### config.mk
export PLATFORM = ihp-sg13g2
export DESIGN_NAME = street_sensor_cond
export DESIGN_NICKNAME = d
export VERILOG_FILES = /design/src/rtl/street_sensor_cond.sv
export SDC_FILE = /design/constraint.sdc
export NUM_CORES = 1
export LEC_CHECK = 0
export ABC_AREA = 0
export BUFFER_PORTS_ARGS = -buffer_cell sg13g2_buf_2
export CAP_MARGIN = 20
export CORE_ASPECT_RATIO = 1.5
export CORE_MARGIN = 20
export CORE_UTILIZATION = 30
export CTS_BUF_LIST = sg13g2_buf_16
export DETAILED_ROUTE_END_ITERATION = 10
export MAX_ROUTING_LAYER = Metal4
export PLACE_DENSITY = 0.51
export SLEW_MARGIN = 20
export SYNTH_ARGS = -nofsm -noshare
export SYNTH_HDL_FRONTEND = slang
export SYNTH_SLANG_ARGS = --single-unit
### constraint.sdc
create_clock -name clk -period 0.96 [get_ports clk]
set_input_delay 0.048 -clock clk [delete_from_list [all_inputs] [get_ports clk]]
set_output_delay 0.048 -clock clk [all_outputs]
set_load 0.005 [all_outputs]
### src/rtl/street_sensor_cond.sv
// street_sensor_cond: synchronise, debounce and queue-count main/cross vehicle sensors for the light FSMs
module street_sensor_cond #(
    parameter int DEBOUNCE  = 3,
    parameter int DRAIN_CYC = 2,
    parameter int MAX_CARS  = 15
) (
    input  logic       clk,
    input  logic       rst,
    input  logic       sensor_main,
    input  logic       sensor_cross,
    input  logic [4:0] state_main,
    input  logic [4:0] state_cross,
    output logic       waiting,
    output logic       waiting_cross,
    output logic [3:0] count_main,
    output logic [3:0] count_cross,
    output logic       ovf_main,
    output logic       ovf_cross
);
    logic [1:0]      sens, green, ovf_v;
    logic [1:0][3:0] cnt_v;
    assign sens  = {sensor_cross, sensor_main};
    assign green = {state_cross == 5'b10000, state_main == 5'b10000};
    genvar c;
    for (c = 0; c < 2; c++) begin : g_ch
        logic       s1, s2, filt, ovf, arr, dep;
        logic [3:0] deb, tmr, count;
        assign arr = s2 && !filt && deb == 4'(DEBOUNCE - 1);
        assign dep = green[c] && count != 4'd0 && tmr == 4'(DRAIN_CYC - 1);
        always_ff @(posedge clk) begin
            if (rst) begin
                s1    <= 1'b0;
                s2    <= 1'b0;
                filt  <= 1'b0;
                deb   <= 4'd0;
                tmr   <= 4'd0;
                count <= 4'd0;
                ovf   <= 1'b0;
            end else begin
                s1 <= sens[c];
                s2 <= s1;
                if (s2 == filt) deb <= 4'd0;
                else if (deb == 4'(DEBOUNCE - 1)) begin
                    filt <= s2;
                    deb  <= 4'd0;
                end else deb <= deb + 4'd1;
                tmr <= (!green[c] || count == 4'd0 || dep) ? 4'd0 : tmr + 4'd1;
                // a simultaneous arrival and departure cancel, leaving count and ovf untouched
                if (arr && !dep) begin
                    if (count < 4'(MAX_CARS)) count <= count + 4'd1;
                    else ovf <= 1'b1;
                end else if (dep && !arr) count <= count - 4'd1;
            end
        end
        assign cnt_v[c] = count;
        assign ovf_v[c] = ovf;
    end
    assign count_main    = cnt_v[0];
    assign count_cross   = cnt_v[1];
    assign ovf_main      = ovf_v[0];
    assign ovf_cross     = ovf_v[1];
    assign waiting       = |count_main;
    assign waiting_cross = |count_cross;
endmodule

### ihp-sg13g2_excerpts/config.mk
# Some lines of ihp-sg13g2/config.mk
# The design's config.mk overrides what is set with ?=.
export DONT_USE_CELLS += \
sg13g2_lgcp_1 \
sg13g2_sighold \
sg13g2_slgcp_1 \
sg13g2_dfrbp_2
export IO_PLACER_V ?= Metal2
export IO_PLACER_H ?= Metal3
export MIN_ROUTING_LAYER    ?= Metal2
export MAX_ROUTING_LAYER    ?= Metal5
### ihp-sg13g2_excerpts/tech.lef
# Some lines of ihp-sg13g2/lef/sg13g2_tech.lef
LAYER Metal2
  TYPE ROUTING ;
  DIRECTION VERTICAL ;
  PITCH 0.48 ;
  WIDTH 0.20 ;
END Metal2
LAYER Metal3
  TYPE ROUTING ;
  DIRECTION HORIZONTAL ;
  PITCH 0.42 ;
  WIDTH 0.20 ;
END Metal3
LAYER Metal4
  TYPE ROUTING ;
  DIRECTION VERTICAL ;
  PITCH 0.48 ;
  WIDTH 0.20 ;
END Metal4
LAYER Metal5
  TYPE ROUTING ;
  DIRECTION HORIZONTAL ;
  PITCH 0.42 ;
  WIDTH 0.20 ;
END Metal5
# Some lines of ihp-sg13g2/lef/sg13g2_stdcell.lef
SITE CoreSite
  CLASS CORE ;
  SIZE 0.48 BY 3.78 ;
END CoreSite
### ihp-sg13g2_excerpts/setRC.tcl
# Some lines of ihp-sg13g2/setRC.tcl
# kohm/um and pF/um, for estimates until the routed wires are extracted.
set_layer_rc -layer Metal2 -resistance 2.53519E-03 -capacitance 1.69121E-04
set_layer_rc -layer Metal3 -resistance 1.54329E-03 -capacitance 1.82832E-04
set_layer_rc -layer Metal4 -resistance 6.31424E-04 -capacitance 1.66454E-04
set_layer_rc -layer Metal5 -resistance 6.84051E-04 -capacitance 8.57431E-05
set_wire_rc -signal -resistance 2.07259E-03 -capacitance 1.73072E-04
set_wire_rc -clock -resistance 2.48603E-03 -capacitance 1.44812E-04
### ihp-sg13g2_excerpts/cells.lib
/* Parts of the Liberty data used for synthesis and timing (excerpt, values as in the source).
   Cells: for some kinds of gate, the type with the most instances after synthesis (run 1). It also
   covers part of the worst setup path after synthesis (run 1). Some of that path's arcs have their
   delay table, in full. Further tables are examples, with their first few index points only.
   Everything else is left out. */
/* ihp-sg13g2/lib/sg13g2_stdcell_typ_1p20V_25C.lib */
library (sg13g2_stdcell_typ_1p20V_25C) {
  delay_model : table_lookup;
  capacitive_load_unit (1,pf);
  leakage_power_unit : "1pW";
  time_unit : "1ns";
  voltage_unit : "1V";
  nom_temperature : 25;
  nom_voltage : 1.2;
  operating_conditions (sg13g2_stdcell_typ_1p20V_25C) {
    process : 1;
    temperature : 25;
    voltage : 1.2;
  }
  lu_table_template (TIMING_DELAY_7x7ds1) {
    variable_1 : input_net_transition;
    variable_2 : total_output_net_capacitance;
  }
  power_lut_template (passive_POWER_7x1ds1) {
    variable_1 : input_transition_time;
  }
  cell (sg13g2_a21oi_1) {
    area : 9.072;
    cell_leakage_power : 114.477;
    pin (Y) {
      direction : "output";
      function : "!((A1*A2)+B1)";
    }
    pin (A1) {
      direction : "input";
      capacitance : 0.00301392;
      rise_capacitance : 0.00298592;
      fall_capacitance : 0.00304192;
    }
    pin (A2) {
      direction : "input";
      capacitance : 0.00304949;
      rise_capacitance : 0.00309582;
      fall_capacitance : 0.00300316;
    }
    pin (B1) {
      direction : "input";
      capacitance : 0.00287829;
      rise_capacitance : 0.0029488;
      fall_capacitance : 0.00280779;
    }
  }
  cell (sg13g2_a21oi_2) {
    area : 14.5152;
    pin (Y) {
      direction : "output";
      function : "!((A1*A2)+B1)";
      timing () {
        related_pin : "A1";
        timing_sense : negative_unate;
        timing_type : combinational;
        cell_fall (TIMING_DELAY_7x7ds1) {
          index_1 ("0.0186, 0.0966, 0.174, 0.3294, 0.6408, 1.263, 2.5074");
          index_2 ("0.001, 0.0468, 0.078, 0.1296, 0.216, 0.36, 0.6");
          values ( \
            "0.0360945, 0.133629, 0.197825, 0.303535, 0.480483, 0.774502, 1.26474", \
            "0.0637239, 0.17566, 0.240317, 0.346135, 0.522742, 0.817585, 1.30751", \
            "0.0806653, 0.212489, 0.280869, 0.38807, 0.564745, 0.85905, 1.34941", \
            "0.103948, 0.270867, 0.350547, 0.467041, 0.647822, 0.942339, 1.43191", \
            "0.136403, 0.357858, 0.45845, 0.598073, 0.801582, 1.10925, 1.60085", \
            "0.179835, 0.48178, 0.614215, 0.795996, 1.04603, 1.40259, 1.93011", \
            "0.237309, 0.647697, 0.831107, 1.07427, 1.40553, 1.85557, 2.48591" \
          );
        }
      }
    }
    pin (A1) {
      direction : "input";
      capacitance : 0.00581304;
      rise_capacitance : 0.00575811;
      fall_capacitance : 0.00586796;
    }
    pin (A2) {
      direction : "input";
      capacitance : 0.00608028;
      rise_capacitance : 0.00617136;
      fall_capacitance : 0.0059892;
    }
    pin (B1) {
      direction : "input";
      capacitance : 0.00564011;
      rise_capacitance : 0.00578165;
      fall_capacitance : 0.00549856;
    }
  }
  cell (sg13g2_dfrbpq_1) {
    area : 48.9888;
    cell_leakage_power : 510.516;
    pin (Q) {
      direction : "output";
      function : "IQ";
      timing () {
        related_pin : "CLK";
        timing_sense : non_unate;
        timing_type : rising_edge;
        cell_rise (TIMING_DELAY_7x7ds1) {
          index_1 ("0.0186, 0.0966, 0.174, 0.3294, 0.6408, 1.263, 2.5074");
          index_2 ("0.001, 0.0234, 0.039, 0.0648, 0.108, 0.18, 0.3");
          values ( \
            "0.156312, 0.221556, 0.264872, 0.336742, 0.456284, 0.655461, 0.98727", \
            "0.193883, 0.259702, 0.303134, 0.374646, 0.494267, 0.693571, 1.02603", \
            "0.219552, 0.28525, 0.328671, 0.400172, 0.519756, 0.718981, 1.05283", \
            "0.258003, 0.323679, 0.367198, 0.438686, 0.558207, 0.75734, 1.0894", \
            "0.313349, 0.378983, 0.422406, 0.494019, 0.613563, 0.812697, 1.14462", \
            "0.389671, 0.455303, 0.498808, 0.570266, 0.689911, 0.889149, 1.22102", \
            "0.492522, 0.55849, 0.601935, 0.673454, 0.793027, 0.992345, 1.32417" \
          );
        }
      }
    }
    pin (CLK) {
      direction : "input";
      capacitance : 0.00276968;
      rise_capacitance : 0.00296935;
      fall_capacitance : 0.00253673;
      internal_power () {
        rise_power (passive_POWER_7x1ds1) {
          index_1 ("0.0186, 0.0966");
          values ( \
            "0.0110468, 0.0106605" \
          );
        }
      }
    }
    pin (D) {
      direction : "input";
      capacitance : 0.00141962;
      rise_capacitance : 0.00140953;
      fall_capacitance : 0.00142972;
    }
    pin (RESET_B) {
      direction : "input";
      capacitance : 0.00508666;
      rise_capacitance : 0.00509659;
      fall_capacitance : 0.00507838;
    }
    ff (IQ,IQN) {
      clear : "RESET_B'";
      clocked_on : "CLK";
      next_state : "D";
    }
  }
  cell (sg13g2_nor2_1) {
    area : 7.2576;
    cell_leakage_power : 82.9235;
    pin (Y) {
      direction : "output";
      function : "!(A+B)";
    }
    pin (A) {
      direction : "input";
      capacitance : 0.00304068;
      rise_capacitance : 0.00301218;
      fall_capacitance : 0.00306918;
    }
    pin (B) {
      direction : "input";
      capacitance : 0.00291906;
      rise_capacitance : 0.00299277;
      fall_capacitance : 0.00284534;
    }
  }
}
# Word-level counts from Yosys, hierarchy flattened
# Index checks and enable logic that the tools add are counted.
# Widths: inputs -> output; s select.
dict set report op_classes {
  n_eq_ne 10
  magnitude_cmp 2
  reduce_logical 42
  n_bitwise 4
  addsub 8
  n_mux 6
}
# operator n
set op_table {}
lappend op_table {{$add 4x1->4 const B} 6}
lappend op_table {{$mux 4} 6}
lappend op_table {{$logic_and 1x1->1} 12}
lappend op_table {{$reduce_and 2->1} 6}
lappend op_table {{$eq 5x5->1 const B} 2}
lappend op_table {{$eq 4x1->1 const B} 2}
lappend op_table {{$eq 4x2->1 const B} 2}
lappend op_table {{$logic_not 1->1} 8}
lappend op_table {{$logic_not 4->1} 2}
lappend op_table {{$lt 4x4->1 const B} 2}
lappend op_table {{$reduce_bool 4->1} 2}
lappend op_table {{$reduce_or 4->1} 2}
lappend op_table {{$sub 4x1->4 const B} 2}
lappend op_table {{$reduce_or 3->1} 2}
lappend op_table {{$logic_or 1x1->1} 4}
lappend op_table {{$ne 2x1->1 const B} 2}
lappend op_table {{$not 1->1} 4}
lappend op_table {{$reduce_bool 2->1} 2}
lappend op_table {{$reduce_or 2->1} 2}
lappend op_table {{$eq 1x1->1} 2}
dict set report totals {
  elab_cells 86
  output_inout_bits 12
  ff_bits 32
  input_bits 14
}

# Longest topological paths before layout
# Gate-level depths: netlist (run 1).
dict set report logic_depth {
  depth_word 7
  ltp_mapped 5
  depth_no_buf 5
}

# Worst setup path before layout (run 1)
# No wires, ideal clock.
dict set report synth_path {
  kind {flip-flop to flip-flop}
  start {reg g_ch[0].count[0] (netlist: count_main[0])}
  end {reg g_ch[0].count[2] (netlist: count_main[2])}
  n_path_buf 0
  period_less_slack_ns 1.011
  setup_time_ns 0.125
  stages_incl_launch_ff 6
  t_arrival_ns 0.886
  required_time_ns 0.835
  path_slack_ns -0.051
  cell_sequence {dfrbpq_1 -> nor4_2 -> nor4_2 -> a21oi_2 -> a221oi_1 -> nor3_2}
}
dict set report synth_via {
  elab_chain_len 7
  word_cells_on_any_way 15
  classes_between {add/sub (2); order compare (1); eq/ne (1); mux (3); reduce/logical (8)}
}
# element line
set synth_lines {}
lappend synth_lines {{start: declaration} 27} ;# logic [3:0] deb, tmr, count;
lappend synth_lines {{start signal: assignment} 50} ;# if (count < 4'(MAX_CARS)) count <= count + 4'd1;
lappend synth_lines {{start signal: assignment} 52} ;# end else if (dep && !arr) count <= count - 4'd1;
lappend synth_lines {{$reduce_bool 4->1} 29} ;# assign dep = green[c] && count != 4'd0 && tmr == 4'(DRAIN_CYC - 1);
lappend synth_lines {{$logic_and 1x1->1 (2 in a row)} 29}
lappend synth_lines {{$logic_not 1->1} 49} ;# if (arr && !dep) begin
lappend synth_lines {{$logic_and 1x1->1} 49}
lappend synth_lines {{$ne 2x1->1 (no line) or $reduce_bool 2->1 (tied branches)} n/a}
lappend synth_lines {{$reduce_and 2->1 (no line)} n/a}
# Parallel ways exist; a longest one is shown, timed or not. The select of a mux whose other input is x is not followed.
# A chain may end at the register's enable or synchronous reset.

# Worst setup path after layout (run 1)
dict set report layout_path {
  start {reg g_ch[1].count[2] (netlist: count_cross[2])}
  end {reg g_ch[1].count[1] (netlist: count_cross[1])}
}
dict set report layout_via {
  elab_chain_len 7
  word_cells_on_any_way 11
  classes_between {order compare (1); eq/ne (1); mux (1); reduce/logical (8)}
}
# element line
set layout_lines {}
lappend layout_lines {{start: declaration} 27}
lappend layout_lines {{start signal: assignment} 50}
lappend layout_lines {{start signal: assignment} 52}
lappend layout_lines {{$reduce_bool 4->1} 29}
lappend layout_lines {{$logic_and 1x1->1 (2 in a row)} 29}
lappend layout_lines {{$logic_not 1->1} 49}
lappend layout_lines {{$logic_and 1x1->1} 49}
lappend layout_lines {{$ne 2x1->1 (no line) or $reduce_bool 2->1 (tied branches)} n/a}
lappend layout_lines {{$reduce_and 2->1 (no line)} n/a}
# Parallel ways exist; a longest one is shown, timed or not.

# Cells and area after synthesis (run 1), for the excerpt's cell types
# cell_type n area_um2
set synth_cell_usage {}
lappend synth_cell_usage {dfrbpq_1 32 1567.6}
lappend synth_cell_usage {nor2_1 21 152.4}
lappend synth_cell_usage {a21oi_1 15 136.1}
lappend synth_cell_usage {a21oi_2 2 29.0}
lappend synth_cell_usage {{other types (28)} 113 1262.8}
lappend synth_cell_usage {total 183 3147.9}

# Worst setup path after synthesis (run 1), arc by arc
# No wires, ideal clock.
dict set report synth_path_start {
  kind {flip-flop to flip-flop}
  launch_clock_arrival_ns 0.0000
}
# cell_type pins edge_in_out in_slew_ns fanout load_cap_pF cell_delay_ns out_arrival_ns
set synth_path_arcs {}
lappend synth_path_arcs {dfrbpq_1 {CLK -> Q} {rise -> rise} 0.0000 9 0.0310 0.2336 0.2336}
lappend synth_path_arcs {nor4_2 {B -> Y} {rise -> fall} 0.1336 4 0.0134 0.0908 0.3244}
lappend synth_path_arcs {nor4_2 {B -> Y} {fall -> rise} 0.0596 3 0.0118 0.1844 0.5087}
lappend synth_path_arcs {a21oi_2 {A1 -> Y} {rise -> fall} 0.1618 6 0.0209 0.1338 0.6426}
lappend synth_path_arcs {a221oi_1 {A2 -> Y} {fall -> rise} 0.1002 1 0.0057 0.1924 0.8350}
lappend synth_path_arcs {nor3_2 {C -> Y} {rise -> fall} 0.1424 1 0.0014 0.0508 0.8858}
dict set report synth_capture {
  t_arrival_ns 0.8858
  required_time_ns 0.8352
  path_slack_ns -0.0505
}

==> metrics.yaml, run 1 <==
pwr:
  max-vdd-ir-drop_uv: 6900
  power_density_nw_per_um2: 816
  power_mw: 3.78
  p_leak_nw: 359
sta:
  maxSlewHeadroom: 0.918
  worst_slack_ns: -0.0588
  fin_crit_sh: 1.06
  tightest_slew_ns: 0.206
  fmaxAchievable_mhz: 982
  rsz0062_at_grt: "true"
  drv_fanout: 0
  finalHoldViolCount: 0
  fin_crit_ns: 1.02
  fin_worst_skew_ns: 0.00197
  slew_viol_final: 0
  setup_viol: 10
cts:
  h-tree-depth: 3
  cts_tree: "done"
  clock_path_buffers: 2
  clk_pin_slew_worst_paths_ns: 0.02
  cts-root-buf: "buf_16"
  cts.sink_count: 32
  cts_buffers: 9
  clkLatencyLatePin_ns: 0.16
layout:
  n_antenna_cell: 0
  syn_to_final_growth_pct: 47.0
  layout.nets: 330
  utilization: 0.461
  stdcell_area_um2: 4630
  drive_above_1_share: 0.249
  fill_cells: 635
drt:
  wire_per_inst_um: 18.7
  finalWirelength_um: 6010
  metal3_length_um: 2270
  metal2Wirelength_um: 3630
  wl_metal4_um: 107
  viasPerCell: 4.89
  drc: 0
  drt_iter0_drc: 43
  vias: 1571
  ant_nets: 0
  drtPass1Iterations: 4
grt:
  grt_pass1_wl_um: 9750
  grt_use_total: 0.0626
  grt_max_degree: 9
  overflow: 0
  grt_pass1_vias: 1643
  antenna_found_initial: 0
floorplanning:
  start_util: 0.313
  core_area_um2: 10000
  die_y_um: 165
  die_area_um2: 20500
  taps: 0
  die_width_um: 124
  row_count: 32
  io_pins: 26
worst_setup_path:
  ff2ff_path_depth: 5
  cpMostUsedCell: "mux2_1"
  startpoint_type: "flip-flop"
  r2r-start: "count_cross[2]"
  endpoint: "count_cross[1]"
  crit_cells: 5
  critPathCaptureType: "flip-flop"
  critPathSlowestCell: "dfrbpq_2"
  critPathLaunch: "count_cross[2]"
  cp_cell_sequence: "or4_1, nand3_1, o21ai_1, mux2_1, mux2_1"
  required_ns: 1.00
  worst_ep_arrival_time_ns: 1.06
  path_delay_family: "multiplexers"
  critPathKind: "flip-flop to flip-flop"
  cpPeakStageDelay_ns: 0.20
  cp_max_fo: 4
  crit_buf_inv: 0
  r2r_end: "count_cross[1]"
  reg2reg_slack_ns: -0.06
synth:
  yosys_warnings: 1
  synth_area_um2: 3150
  synth_top_area_cell: "dfrbpq_1"
  synthDistinctLibCells: 32
  synth_top_area_frac: 0.498
  ys_seq_area_frac: 0.498
  ys_ff_latch: 32
  synthCells: 183
  synthTopCellsByArea: "dfrbpq_1 50%, nor2_1 4.8%, a21oi_1 4.3%"
  synth.top_cells.by_count: "32 x dfrbpq_1, 21 x nor2_1, 15 x a21oi_1"
  synth_ff_type: "dfrbpq_1"
  synth_most_common_cell: "dfrbpq_1"
  avgSynthCellArea_um2: 17.2
place:
  finalWeightedCongestion: 0.614
  placed_area_um2: 4060
  io_buffers: 25
  hpwl_um: 4580
status:
  status: "finished with violations"
  violations: "setup timing"
job:
  cap_viol_max_count: 0
min_path:
  holdPathStages: 2
  worstHoldPathType: "primary input to flip-flop"
[registers in the layout, indices dropped and copies added, names as in the netlist]
name         count
g_ch.deb         8
g_ch.s2          2
g_ch.filt        2
g_ch.s1          2
count_main       4
ovf_cross        1
ovf_main         1
count_cross      4
g_ch.tmr         8
[layout by cell type (no fill, tap or decap)]
| cell | netlist | routed |
|---|---|---|
| and2_1 | 3 | 3 |
| nor4_1 | 5 | 3 |
| tiehi | 1 | 32 |
| buf_1 | 3 | 60 |
| buf_16 | 0 | 9 |
| nand4_1 | 1 | 1 |
| nor2b_2 | 1 | 1 |
| o21ai_1 | 7 | 7 |
| and3_1 | 4 | 3 |
| and3_2 | 0 | 1 |
| mux2_1 | 4 | 4 |
| or2_2 | 1 | 2 |
| a21o_1 | 2 | 2 |
| a22oi_1 | 1 | 1 |
| dfrbpq_2 | 0 | 9 |
| xor2_1 | 8 | 8 |
| or3_1 | 5 | 5 |
| buf_4 | 0 | 2 |
| nand2b_1 | 12 | 11 |
| nand2_1 | 8 | 8 |
| nor3_2 | 5 | 5 |
| dfrbpq_1 | 32 | 23 |
| a21oi_1 | 15 | 12 |
| nand3_1 | 7 | 7 |
| inv_1 | 3 | 10 |
| a221oi_1 | 1 | 1 |
| and4_1 | 2 | 2 |
| nand2b_2 | 5 | 6 |
| or4_1 | 3 | 3 |
| nand3b_1 | 3 | 3 |
| a21oi_2 | 2 | 5 |
| or2_1 | 3 | 2 |
| nor3_1 | 6 | 6 |
| nor4_2 | 2 | 4 |
| buf_2 | 0 | 32 |
| nor2_1 | 21 | 17 |
| nor2b_1 | 7 | 7 |
| nor2_2 | 0 | 4 |
[cells by family after synthesis]
kind of cell	count (synthesis)	synth area share
flip-flops	32	0.498
AND/OR/NAND/NOR	104	0.339
buffers and inverters	6	0.0121
multiplexers	4	0.0231
AO/OA/AOI/OAI	28	0.0887
XOR/XNOR	8	0.0369
other	1	0.00231
[cell type report]
type,count,area (µm²),share of cell area
clock inverter,7,38.1,0.00823
inverter,3,16.3,0.00353
tie,32,232,0.0502
sequential,32,1580,0.342
multi-input combinational,144,1590,0.345
timing repair buffer,94,755,0.163
clock buffer,9,408,0.0882
[what timing repair did]
item	CTS	global route
pin swaps	6	11
hold buffers	0	0
setup endpoints to repair	14	14
setup buffers	3	5
resized for setup	7	9
[power breakdown]
part | total (mW) | internal [mW] | switching [mW]
clock | 1.88 | 1.38 | 0.500
sequential | 1.82 | 1.82 | 0.00240
combinational | 0.0754 | 0.0341 | 0.0413
total | 3.78 | 3.24 | 0.543
[how the worst min path moves through the flow]
stage,startpoint,end
finish,sensor_main,g_ch[0].s1
global route,sensor_main,g_ch[0].s1
CTS,sensor_main,g_ch[0].s1
detailed placement,sensor_main,g_ch[0].s1
global placement,sensor_cross,g_ch[1].s1
floorplan,sensor_main,g_ch[0].s1
[metal layers]
layer | vias up | track usage | share of wire
Metal2 | 651 | 0.126 | 0.60
Metal4 | 0 | 0 | 0.018
Metal5 | - | - | 0
Metal3 | 12 | 0.0617 | 0.38
Metal1 | 908 | - | -
[through the flow]
stage,setup WS [ns],cells,hold WS (ns),TNS [ns]
6_report,-0.0588,321,0.0398,-0.291
5_1_grt,-0.143,321,0.0303,-1.31
3_5_place_dp,-0.0613,298,0.203,-0.389
2_1_floorplan,0.00279,214,0.138,0
4_1_cts,-0.0563,316,0.0278,-0.373
3_3_place_gp,-0.0559,298,0.202,-0.301
(Power assumes the default switching activity.)
==> run 2: changes to the inputs <==
Settings changed: ABC_AREA 0 to default, PLACE_DENSITY 0.51 to 0.49, SKIP_CTS_REPAIR_TIMING from default to 1.
Clock period 0.96 ns to 1.2 ns, I/O delays scaled along.
==> metrics.yaml, run 2 (synthesis gave the netlist of run 1 again) <==
status:
  status: "finished, final reports clean"
worst_setup_path:
  path_delay_family: "simple AND/OR/NAND/NOR gates"
  worst_ep_arrival_time_ns: 1.13
  cpMostUsedCell: "mux2_1"
  startpoint_type: "flip-flop"
  crit_buf_inv: 0
  cp_max_fo: 7
  critPathCaptureType: "flip-flop"
  cpPeakStageDelay_ns: 0.24
  required_ns: 1.24
  critPathSlowestCell: "dfrbpq_1"
  cp_cell_sequence: "or4_1, nand3_1, o21ai_1, mux2_1, mux2_1"
  critPathKind: "flip-flop to flip-flop"
drt:
  ant_nets: 0
  drt_iter0_drc: 110
  wl_metal4_um: 38
  vias: 1382
  metal3_length_um: 2180
  drc: 0
  viasPerCell: 5.42
  wire_per_inst_um: 21.0
  finalWirelength_um: 5350
  drtPass1Iterations: 4
  metal2Wirelength_um: 3130
layout:
  syn_to_final_growth_pct: 29.0
  fill_cells: 645
  layout.nets: 271
  layout_common_cells: "32 x dfrbpq_1, 32 x tiehi, 26 x buf_2"
  fin_cells: 255
  reg_top3: "g_ch.deb: 8 flops, g_ch.tmr: 8 flops"
  n_antenna_cell: 0
  drive_above_1_share: 0.200
sta:
  finalHoldViolCount: 0
  tightest_slew_ns: 0.209
  fin_crit_ns: 1.09
  maxSlewHeadroom: 0.917
  fin_worst_skew_ns: 0.00310
  fin_crit_sh: 0.910
  setup_tns_ns: 0
  fmaxAchievable_mhz: 915
  rsz0062_at_grt: "false"
  drv_fanout: 0
  setup_viol: 0
  slew_viol_final: 0
floorplanning:
  die_y_um: 165
  io_pins: 26
  die_area_um2: 20500
  row_count: 32
  core_area_um2: 10000
  die_width_um: 124
  start_util: 0.313
  taps: 0
pwr:
  p_clk_frac: 0.494
  seqPwrFrac: 0.488
  max-vdd-ir-drop_uv: 7360
  p_int_mw: 2.57
  power_density_nw_per_um2: 736
  comb_power_share: 0.018
  power.switching_mw: 0.422
  p_leak_nw: 391
  power_mw: 2.99
  switching_share: 0.141
place:
  hpwl_um: 4120
  dpl.cell_count: 245
  io_buffers: 25
  finalWeightedCongestion: 0.644
cts:
  clk_pin_slew_worst_paths_ns: 0.02
  cts_tree: "done"
  cts_buffers: 9
  h-tree-depth: 3
  clkLatencyLatePin_ns: 0.16
  clock_path_buffers: 2
  cts.sink_count: 32
  cts-root-buf: "buf_16"
grt:
  grt_pass1_wl_um: 8870
  antenna_found_initial: 0
  overflow: 0
  grt_use_total: 0.0562
  grt_pass1_vias: 1471
  grt_max_degree: 9
job:
  cap_viol_max_count: 0
min_path:
  worstHoldPathType: "primary input to flip-flop"
[run 2: changes by cell type in the layout (fill, tap and decap cells not counted), moves of 3 or more]
| cell | change |
|---|---|
| inv_1 | -7 |
| a21oi_1 | +3 |
| buf_2 | -6 |
| nor2_1 | +4 |
| a21oi_2 | -3 |
| buf_1 | -51 |
| dfrbpq_1 | +9 |
| dfrbpq_2 | -9 |
| nor2_2 | -4 |
[run 2: layout make-up]
| class | count | area [µm²] | share of cell area |
|---|---|---|---|
| clock buffer | 9 | 408 | 0.101 |
| tie | 32 | 232 | 0.0572 |
| sequential | 32 | 1570 | 0.386 |
| timing repair buffer | 35 | 301 | 0.0742 |
| multi-input combinational | 144 | 1530 | 0.378 |
| inverter | 3 | 16.3 | 0.00402 |
[run 2: worst paths after layout]
check | to | cells after the start | slack, ns | start
worst max register to register | count_cross[1] | 5 | 0.11 | count_cross[0]
worst min-delay path | g_ch[0].s1 | 2 | 0.05 | sensor_main
worst min register to register | g_ch[1].s2 | 1 | 0.26 | g_ch[1].s1
worst max-delay path | count_cross[1] | 5 | 0.11 | count_cross[0]
[run 2: power groups by stage]
stage	sequential, mW	combinational (mW)	clock (mW)
2_1_floorplan	1.47	0.0340	0
3_3_place_gp	1.47	0.0543	0
3_5_place_dp	1.47	0.0546	0
4_1_cts	1.46	0.0548	1.51
5_1_grt	1.46	0.0631	1.55
6_report	1.46	0.0551	1.48
[run 2: routing by layer]
metal	GRT usage	share of wire
Metal5	-	0
Metal4	0	0.0071
Metal3	0.0600	0.41
Metal2	0.107	0.58
[run 2: worst reg2reg max path, stage by stage, from the launching register on]
cell	delay [ns]
dfrbpq_1	0.24
or4_1	0.16
nand3_1	0.14
o21ai_1	0.15
mux2_1	0.13
mux2_1	0.15
[run 2: per-stage QoR]
step | setup slack [ns] | utilization | area (µm²) | hold WS, ns
6_report | 0.108 | 0.404 | 4060 | 0.0511
3_3_place_gp | 0.102 | 0.363 | 3650 | 0.213
3_5_place_dp | 0.104 | 0.363 | 3650 | 0.213
4_1_cts | 0.0972 | 0.404 | 4050 | 0.0396
2_1_floorplan | 0.189 | - | 3370 | 0.150
5_1_grt | 0.00970 | 0.404 | 4060 | 0.0352
==> run 3: changes to the inputs <==
Settings changed: CTS_BUF_LIST sg13g2_buf_16 to default.
Clock period 1.2 ns to 1.1 ns, I/O delays scaled along.
==> metrics.yaml, run 3 (synthesis gave the netlist of run 1 again) <==
worst_setup_path:
  required_ns: 1.21
  critPathSlowestCell: "nor4_2"
  worst_ep_arrival_time_ns: 1.18
  startpoint_type: "flip-flop"
  critPathKind: "flip-flop to flip-flop"
  reg2reg_slack_ns: 0.04
  critPathLaunch: "count_main[0]"
  cp_max_fo: 6
  cp_cell_sequence: "nor4_2, nor4_2, a21oi_2, buf_1, a21oi_2, mux2_1"
  r2r_end: "count_main[1]"
  r2r-start: "count_main[0]"
  ff2ff_path_depth: 6
  critPathCaptureType: "flip-flop"
  cpPeakStageDelay_ns: 0.22
cts:
  cts_buffers: 9
  h-tree-depth: 3
  cts.sink_count: 32
  clock_path_buffers: 2
  clkLatencyLatePin_ns: 0.23
  cts_tree: "done"
  cts-root-buf: "buf_4"
  clk_pin_slew_worst_paths_ns: 0.04
sta:
  fmaxAchievable_mhz: 942
  fin_crit_ns: 1.06
  fin_worst_skew_ns: 0.00588
  setup_viol: 0
  tightest_slew_ns: 0.243
  maxSlewHeadroom: 0.903
  slew_viol_final: 0
  drv_fanout: 0
  setup_tns_ns: 0
  whs_ns: 0.105
  rsz0062_at_grt: "true"
  finalHoldViolCount: 0
  fin_crit_sh: 0.965
floorplanning:
  die_width_um: 124
  die_area_um2: 20500
  row_count: 32
  start_util: 0.313
  taps: 0
  io_pins: 26
  core_area_um2: 10000
  die_y_um: 165
min_path:
  hp-start: "rst"
  holdPathEnd: "count_cross[1]"
  holdPathStages: 3
  worstHoldPathType: "primary input to flip-flop"
layout:
  stdcell_area_um2: 4020
  syn_to_final_growth_pct: 27.6
  final_common_cell: "tiehi"
  reg_top3: "g_ch.deb: 8 flops, g_ch.tmr: 8 flops"
  layout.nets: 297
  layout_common_cells: "32 x tiehi, 31 x buf_1, 28 x buf_2"
  n_antenna_cell: 0
  drive_above_1_share: 0.217
  utilization: 0.400
  fill_cells: 671
place:
  io_buffers: 25
  placed_area_um2: 3760
  hpwl_um: 4340
  finalWeightedCongestion: 0.627
grt:
  antenna_found_initial: 0
  grt_pass1_wl_um: 8820
  grt_max_degree: 9
  grt_use_total: 0.0566
  overflow: 0
  grt_pass1_vias: 1451
drt:
  drt_iter0_drc: 79
  drc: 0
  wire_per_inst_um: 20.1
  viasPerCell: 5.33
  finalWirelength_um: 5650
  ant_nets: 0
  vias: 1499
  drtPass1Iterations: 4
pwr:
  p_leak_nw: 385
  power_mw: 2.23
  max-vdd-ir-drop_uv: 3150
  power_density_nw_per_um2: 555
status:
  status: "finished, final reports clean"
job:
  cap_viol_max_count: 0
-- run 3: cell count changes in the layout (fill, tap and decap cells not counted), sizes merged --
cell / change
buf: +24
dlygate4sd3: +2
-- run 3: how the worst max path moves through the flow --
stage / end / slack (ns) / cells after the start
2_1_floorplan: count_main[2] / 0.09 / 5
3_3_place_gp: count_cross[1] / 0.05 / 5
3_5_place_dp: count_cross[1] / 0.04 / 5
4_1_cts: count_cross[1] / 0.03 / 5
5_1_grt: count_main[1] / -0.03 / 5
6_report: count_main[1] / 0.04 / 6
-- run 3: report_power, final --
group | internal [mW] | switching (mW)
clock | 0.299 | 0.280
combinational | 0.0315 | 0.0348
sequential | 1.58 | 0.00237
total | 1.91 | 0.317
-- run 3: worst max-delay path, delay by kind of cell (launching register included) --
family	cells	cell delay, ns
AOI/OAI and AO/OA	2	0.18
buffers and inverters	1	0.11
DFF	1	0.19
muxes	1	0.14
and+or+nand+nor	2	0.33
-- run 3: per-layer routing --
metal / vias up / part of all wire / routed length [µm] / track usage
Metal1: 837 / - / - / -
Metal2: 645 / 0.59 / 3350 / 0.113
Metal3: 17 / 0.39 / 2200 / 0.0570
Metal4: 0 / 0.018 / 102 / 0
Metal5: - / 0 / 0 / -
-- run 3: per-stage QoR --
| step | worst slack (ns) | instances |
|---|---|---|
| 6_report | 0.0380 | 281 |
| 3_3_place_gp | 0.0457 | 260 |
| 4_1_cts | 0.0331 | 269 |
| 3_5_place_dp | 0.0426 | 260 |
| 5_1_grt | -0.0288 | 281 |
| 2_1_floorplan | 0.0895 | 214 |
-- run 3: final cells by class --
| cell class | instances | area, µm² | area share |
|---|---|---|---|
| flip-flops and latches | 32 | 1580 | 0.393 |
| multi-input cells | 144 | 1550 | 0.385 |
| repair buffers | 61 | 512 | 0.127 |
| tie cells | 32 | 232 | 0.0578 |
| clock buffers | 9 | 131 | 0.0325 |
| inverters | 3 | 16.3 | 0.00407 |
